## src/rtl/fitness_timer_pkg.sv

```systemverilog
// Shared encodings and widths for the workout timer.
// State values are visible on the state output port.
package fitness_timer_pkg;

  localparam int unsigned MIN_W = 8;
  localparam int unsigned SEC_W = 6;
  localparam logic [SEC_W-1:0] SEC_MAX = 6'd59;

  typedef enum logic [1:0] {
    IDLE  = 2'd0,
    RUN   = 2'd1,
    PAUSE = 2'd2,
    DONE  = 2'd3
  } state_e;

endpackage

```

## src/rtl/sec_prescaler.sv

```systemverilog
// One-second tick generator: counts enabled cycles 0..TICKS_PER_SEC-1.
// tick is asserted on the wrap cycle.
module sec_prescaler #(
  parameter int unsigned TICKS_PER_SEC = 50_000_000
) (
  input  logic clk,
  input  logic rst_n,
  input  logic enable,
  input  logic clear,
  output logic tick
);

  localparam int unsigned CNT_W = (TICKS_PER_SEC > 2) ? $clog2(TICKS_PER_SEC) : 1;
  localparam logic [CNT_W-1:0] LAST = CNT_W'(TICKS_PER_SEC - 1);

  logic [CNT_W-1:0] cnt_q;
  logic [CNT_W-1:0] cnt_d;

  assign tick = enable && (cnt_q == LAST);

  // A disabled cycle holds the count, so a pause resumes mid-second.
  always_comb begin
    cnt_d = cnt_q;
    if (clear) begin
      cnt_d = '0;
    end else if (enable) begin
      cnt_d = (cnt_q == LAST) ? '0 : cnt_q + 1'b1;
    end
  end

  always_ff @(posedge clk or negedge rst_n) begin
    if (!rst_n) begin
      cnt_q <= '0;
    end else begin
      cnt_q <= cnt_d;
    end
  end

endmodule

```

## src/rtl/workout_timer.sv

```systemverilog
// Workout countdown timer: IDLE/RUN/PAUSE/DONE FSM with minute/second counters.
// All outputs come straight from registers.
module workout_timer
  import fitness_timer_pkg::*;
#(
  parameter int unsigned TICKS_PER_SEC = 50_000_000
) (
  input  logic             clk,
  input  logic             rst_n,
  input  logic [MIN_W-1:0] duration,
  input  logic             start,
  input  logic             pause,
  input  logic             stop,
  output logic [MIN_W-1:0] rem_min,
  output logic [SEC_W-1:0] rem_sec,
  output logic [1:0]       state,
  output logic             done
);

  state_e           state_q, state_d;
  logic [MIN_W-1:0] rem_min_q, rem_min_d;
  logic [SEC_W-1:0] rem_sec_q, rem_sec_d;
  logic             done_q, done_d;
  logic             pre_en;
  logic             pre_clr;
  logic             sec_tick;

  // A pause or stop cycle must not advance the prescaler, even on its wrap.
  assign pre_en = (state_q == RUN) && !pause && !stop;

  sec_prescaler #(
    .TICKS_PER_SEC(TICKS_PER_SEC)
  ) u_prescaler (
    .clk    (clk),
    .rst_n  (rst_n),
    .enable (pre_en),
    .clear  (pre_clr),
    .tick   (sec_tick)
  );

  always_comb begin
    state_d   = state_q;
    rem_min_d = rem_min_q;
    rem_sec_d = rem_sec_q;
    done_d    = 1'b0;
    pre_clr   = 1'b0;
    if (stop) begin
      state_d   = IDLE;
      rem_min_d = '0;
      rem_sec_d = '0;
      pre_clr   = 1'b1;
    end else begin
      case (state_q)
        IDLE, DONE: begin
          if (start) begin
            pre_clr   = 1'b1;
            rem_sec_d = '0;
            if (duration != '0) begin
              state_d   = RUN;
              rem_min_d = duration;
            end else begin
              state_d   = DONE;
              rem_min_d = '0;
              done_d    = 1'b1;
            end
          end
        end
        RUN: begin
          if (pause) begin
            state_d = PAUSE;
          end else if (sec_tick) begin
            if (rem_sec_q != '0) begin
              rem_sec_d = rem_sec_q - 1'b1;
            end else if (rem_min_q != '0) begin
              rem_min_d = rem_min_q - 1'b1;
              rem_sec_d = SEC_MAX;
            end
            // 0:01 is the only value whose tick lands on 0:00.
            if ((rem_min_q == '0) && (rem_sec_q == SEC_W'(1))) begin
              state_d = DONE;
              done_d  = 1'b1;
            end
          end
        end
        PAUSE: begin
          if (start && !pause) begin
            state_d = RUN;
          end
        end
        default: state_d = IDLE;
      endcase
    end
  end

  always_ff @(posedge clk or negedge rst_n) begin
    if (!rst_n) begin
      state_q   <= IDLE;
      rem_min_q <= '0;
      rem_sec_q <= '0;
      done_q    <= 1'b0;
    end else begin
      state_q   <= state_d;
      rem_min_q <= rem_min_d;
      rem_sec_q <= rem_sec_d;
      done_q    <= done_d;
    end
  end

  assign rem_min = rem_min_q;
  assign rem_sec = rem_sec_q;
  assign state   = state_q;
  assign done    = done_q;

endmodule

```

## config.mk

```make
export PLATFORM = asap7
export DESIGN_NAME = workout_timer
export DESIGN_NICKNAME = d
export VERILOG_FILES = /design/src/rtl/fitness_timer_pkg.sv /design/src/rtl/sec_prescaler.sv /design/src/rtl/workout_timer.sv
export SDC_FILE = /design/constraint.sdc
export NUM_CORES = 1
export LEC_CHECK = 0
export ABC_AREA = 1
export BUFFER_PORTS_ARGS = -buffer_cell BUFx4_ASAP7_75t_R
export CAP_MARGIN = 5
export CORE_ASPECT_RATIO = 1.1
export CORE_UTILIZATION = 25
export CORNER = TC
export DETAILED_ROUTE_END_ITERATION = 8
export SLEW_MARGIN = 20
export SYNTH_ARGS = -nofsm -noshare
export SYNTH_HDL_FRONTEND = slang
export SYNTH_SLANG_ARGS = --single-unit
```

## constraint.sdc

```tcl
# times in ps, capacitances in fF
create_clock -name clk -period 386 [get_ports clk]
set_input_delay 38.6 -clock clk [delete_from_list [all_inputs] [get_ports clk]]
set_output_delay 38.6 -clock clk [all_outputs]
set_load 0.5 [all_outputs]
```

==> impl_metrics.py <==
metrics = {
    "run_status": {
        "status": "finished clean",
    },
    "drt": {
        "route.m4.wl_um": 41,
        "wl_per_cell_um": 1.63,
        "drt-m2-wl_um": 346,
        "dr.pass1.iters": 3,
        "viasPerCell": 5.97,
        "initialDrtViolationCount": 40,
        "routed_wl_um": 880,
        "route.detailed.drc": 0,
        "wl_m3_um": 462,
        "ant_nets": 0,
        "vias": 3224,
    },
    "critical_path": {
        "cp.required_ps": 426,
        "crit_fanout": 10,
        "start_kind": "register",
        "worstSetupEndpointType": "register",
        "path_class": "reg2reg",
        "arrival_ps": 385,
    },
    "power_and_ir_drop": {
        "power_frac_seq": 0.323,
        "comb_power_share": 0.444,
        "p_int_uw": 216,
        "swShare": 0.417,
        "clkPwrFrac": 0.234,
        "switchingPower_uw": 154,
        "vdd_ir_drop_max_mv": 1.72,
        "powerDensity_mw_per_mm2": 6840,
        "p_leak_nw": 36.6,
    },
    "floorplanning": {
        "initial_core_util": 0.253,
        "core_area_um2": 180,
        "die_x_um": 14.9,
        "die_area_um2": 240,
        "row_count": 52,
        "die_h_um": 16.1,
        "io_pins": 30,
    },
    "cts": {
        "numCtsBuffers": 5,
        "clk_pin_slew_ps": 24,
        "cts_root_buf": "BUFx4",
        "clk_latency_ps": 58,
        "htreeDepth": 2,
        "clockBufferDepth": 2,
        "cts_sinks": 43,
        "cts_tree": "done",
        "cts.repair.resized": 0,
        "postCtsSetupBuffers": 0,
    },
    "sta": {
        "period_share": 0.892,
        "maxSlewHeadroom": 0.667,
        "clock_skew_ps": 3.39,
        "maxSlewViolCount": 0,
        "tightest_slew_ps": 107,
        "rsz0062_at_grt": "no",
        "final-hold-violation-count": 0,
        "setup_viol": 0,
        "holdWs_ps": 12.3,
        "min_period_ps": 344,
        "setup-tns-final_ps": 0,
        "fmax_ghz": 2.90,
    },
    "final_layout": {
        "nets": 448,
        "drive_gt1_frac": 0.200,
        "nFillCells": 841,
        "syn_to_final_growth_pct": 19.1,
        "utilization": 0.301,
        "diodes": 0,
    },
    "synth": {
        "synth-seq-cells": 43,
        "synth_top_cells_by_count": "INVx1, NAND2x1, DFFASRHQNx1",
        "synth_flop_cell": "DFFASRHQNx1",
        "synthMostInstantiatedCell": "INVx1",
        "ys_types": 31,
        "yosysWarnings": 1,
        "synth_area_leaders": "DFFASRHQNx1, NAND2x1, OAI21x1, NOR2x1, INVx1",
        "yosysTopAreaCell": "DFFASRHQNx1",
        "synth.avg_cell_area_um2": 0.128,
        "syn_area_um2": 45.4,
        "synth_cells": 356,
        "synth.yosys.seq_area_share": 0.359,
        "yosysTopAreaCellShare": 0.359,
        "async_flop_share": 1.00,
    },
    "job": {
        "cap_violations": 0,
    },
    "grt": {
        "grt_max_degree": 44,
        "grt_pass1_vias": 3095,
        "gr-total-overflow": 0,
        "grt_use_total": 0.0455,
        "grt_pass1_wl_um": 1430,
    },
    "worst_hold_path": {
        "hold_path_class": "in2async",
    },
    "placement": {
        "hpwlAfterDp_um": 700,
        "port_buffers": 29,
        "finalWeightedCongestion": 0.581,
    },
}
==> registers in the layout (all words and copies together) (netlist names) <==
name and cells:
u_prescaler.cnt_q 26, rem_min 8, rem_sec 6, state 2
done 1
==> power by group through the flow <==
stage | sequential, mW | combinational, mW | clock (mW)
after floorplan | 0.121 | 0.128 | 0
after global placement | 0.122 | 0.164 | 0
after detailed placement | 0.122 | 0.165 | 0
after CTS | 0.120 | 0.166 | 0.0887
after global routing | 0.121 | 0.174 | 0.0925
final | 0.119 | 0.164 | 0.0866
==> per-stage QoR <==
stage / area (um2) / setup WS [ps] / cells / power (mW)
6_report: 54.1 / 41.6 / 540 / 0.370
5_1_grt: 54.1 / 30.8 / 540 / 0.387
4_1_cts: 54.1 / 43.9 / 540 / 0.374
3_5_place_dp: 53.1 / 45.0 / 531 / 0.288
3_3_place_gp: 53.1 / 44.8 / 531 / 0.286
2_1_floorplan: 47.3 / 62.3 / 398 / 0.249
==> what timing repair did <==
action,4_1_cts,5_1_grt
endpoints found under the hold margin,11,0
endpoints found under the setup margin,0,0
hold buffers,1,0
==> cells by family (layout without fill, tap and decap cells) <==
logic type	after synthesis	after routing	share of synthesized area
and+or+nand+nor	156	156	0.335
buffers and inverters	67	105	0.0777
xor gates and xnor gates	7	7	0.0247
AOI/OAI and AO/OA	82	82	0.203
other	1	43	0.000963
DFF	43	43	0.359
==> critical path, cell delays in order (launching register included) <==
cell and delay (ps):
DFFASRHQNx1 78, NAND2x2 44, INVx4 23, NAND2x2 18
AOI21x1 17, BUFx3 33, NOR2x2 30, AND3x1 37
XOR2x2 30, NOR2x1 11
==> area by class of cell <==
type,count,area (um2),share of cell area
Tap cell,104,3.03,0.0560
Inverter,60,2.77,0.0512
Clock buffer,8,0.933,0.0172
Multi-Input combinational cell,245,25.6,0.472
Timing Repair Buffer,37,3.65,0.0673
Tie cell,43,1.88,0.0348
Sequential cell,43,16.3,0.301
==> final timing paths <==
path / from / to / slack (ps) / depth (start not counted)
setup reg to reg: state[1] / u_prescaler.cnt_q[21] / 42 / 9
setup / recovery: state[1] / u_prescaler.cnt_q[21] / 42 / 9
hold reg to reg: u_prescaler.cnt_q[24] / u_prescaler.cnt_q[24] / 69 / 1
hold / removal: rst_n / u_prescaler.cnt_q[21] / 12 / 2
max in group asynchronous: rst_n / u_prescaler.cnt_q[0] / 344 / 2
min in group clk: pause / state[0] / 17 / 4
==> cell usage in the layout, fill, tap and decap left out, types with 5 or more instances in the layout <==
cell         netlist  final
AOI21x1           10     10
AO32x1             6      6
XOR2x2             7      7
NOR2x1            38     38
OA21x2             7      7
NOR3x1             5      5
BUFx3              1      7
AO21x1            16     16
TIEHIx1            1     43
NAND3x1            9      9
AND3x1            17     17
OR3x1              5      5
NAND2x2            5      5
OR4x1              6      6
BUFx4              0     34
AND2x2            10     10
DFFASRHQNx1       43     43
OAI21x1           37     37
NAND2x1           51     51
AND4x1             5      5
INVx1             55     55
==> metal layers <==
layer | vias up | track usage | share of wire
M7 | - | 0 | 0
M6 | 0 | 0 | 0
M5 | 0 | 0.0153 | 0.033
M4 | 30 | 0.0104 | 0.047
M3 | 114 | 0.100 | 0.53
M2 | 1807 | 0.0935 | 0.39
M1 | 1273 | - | -
(Power assumes the default switching activity.)
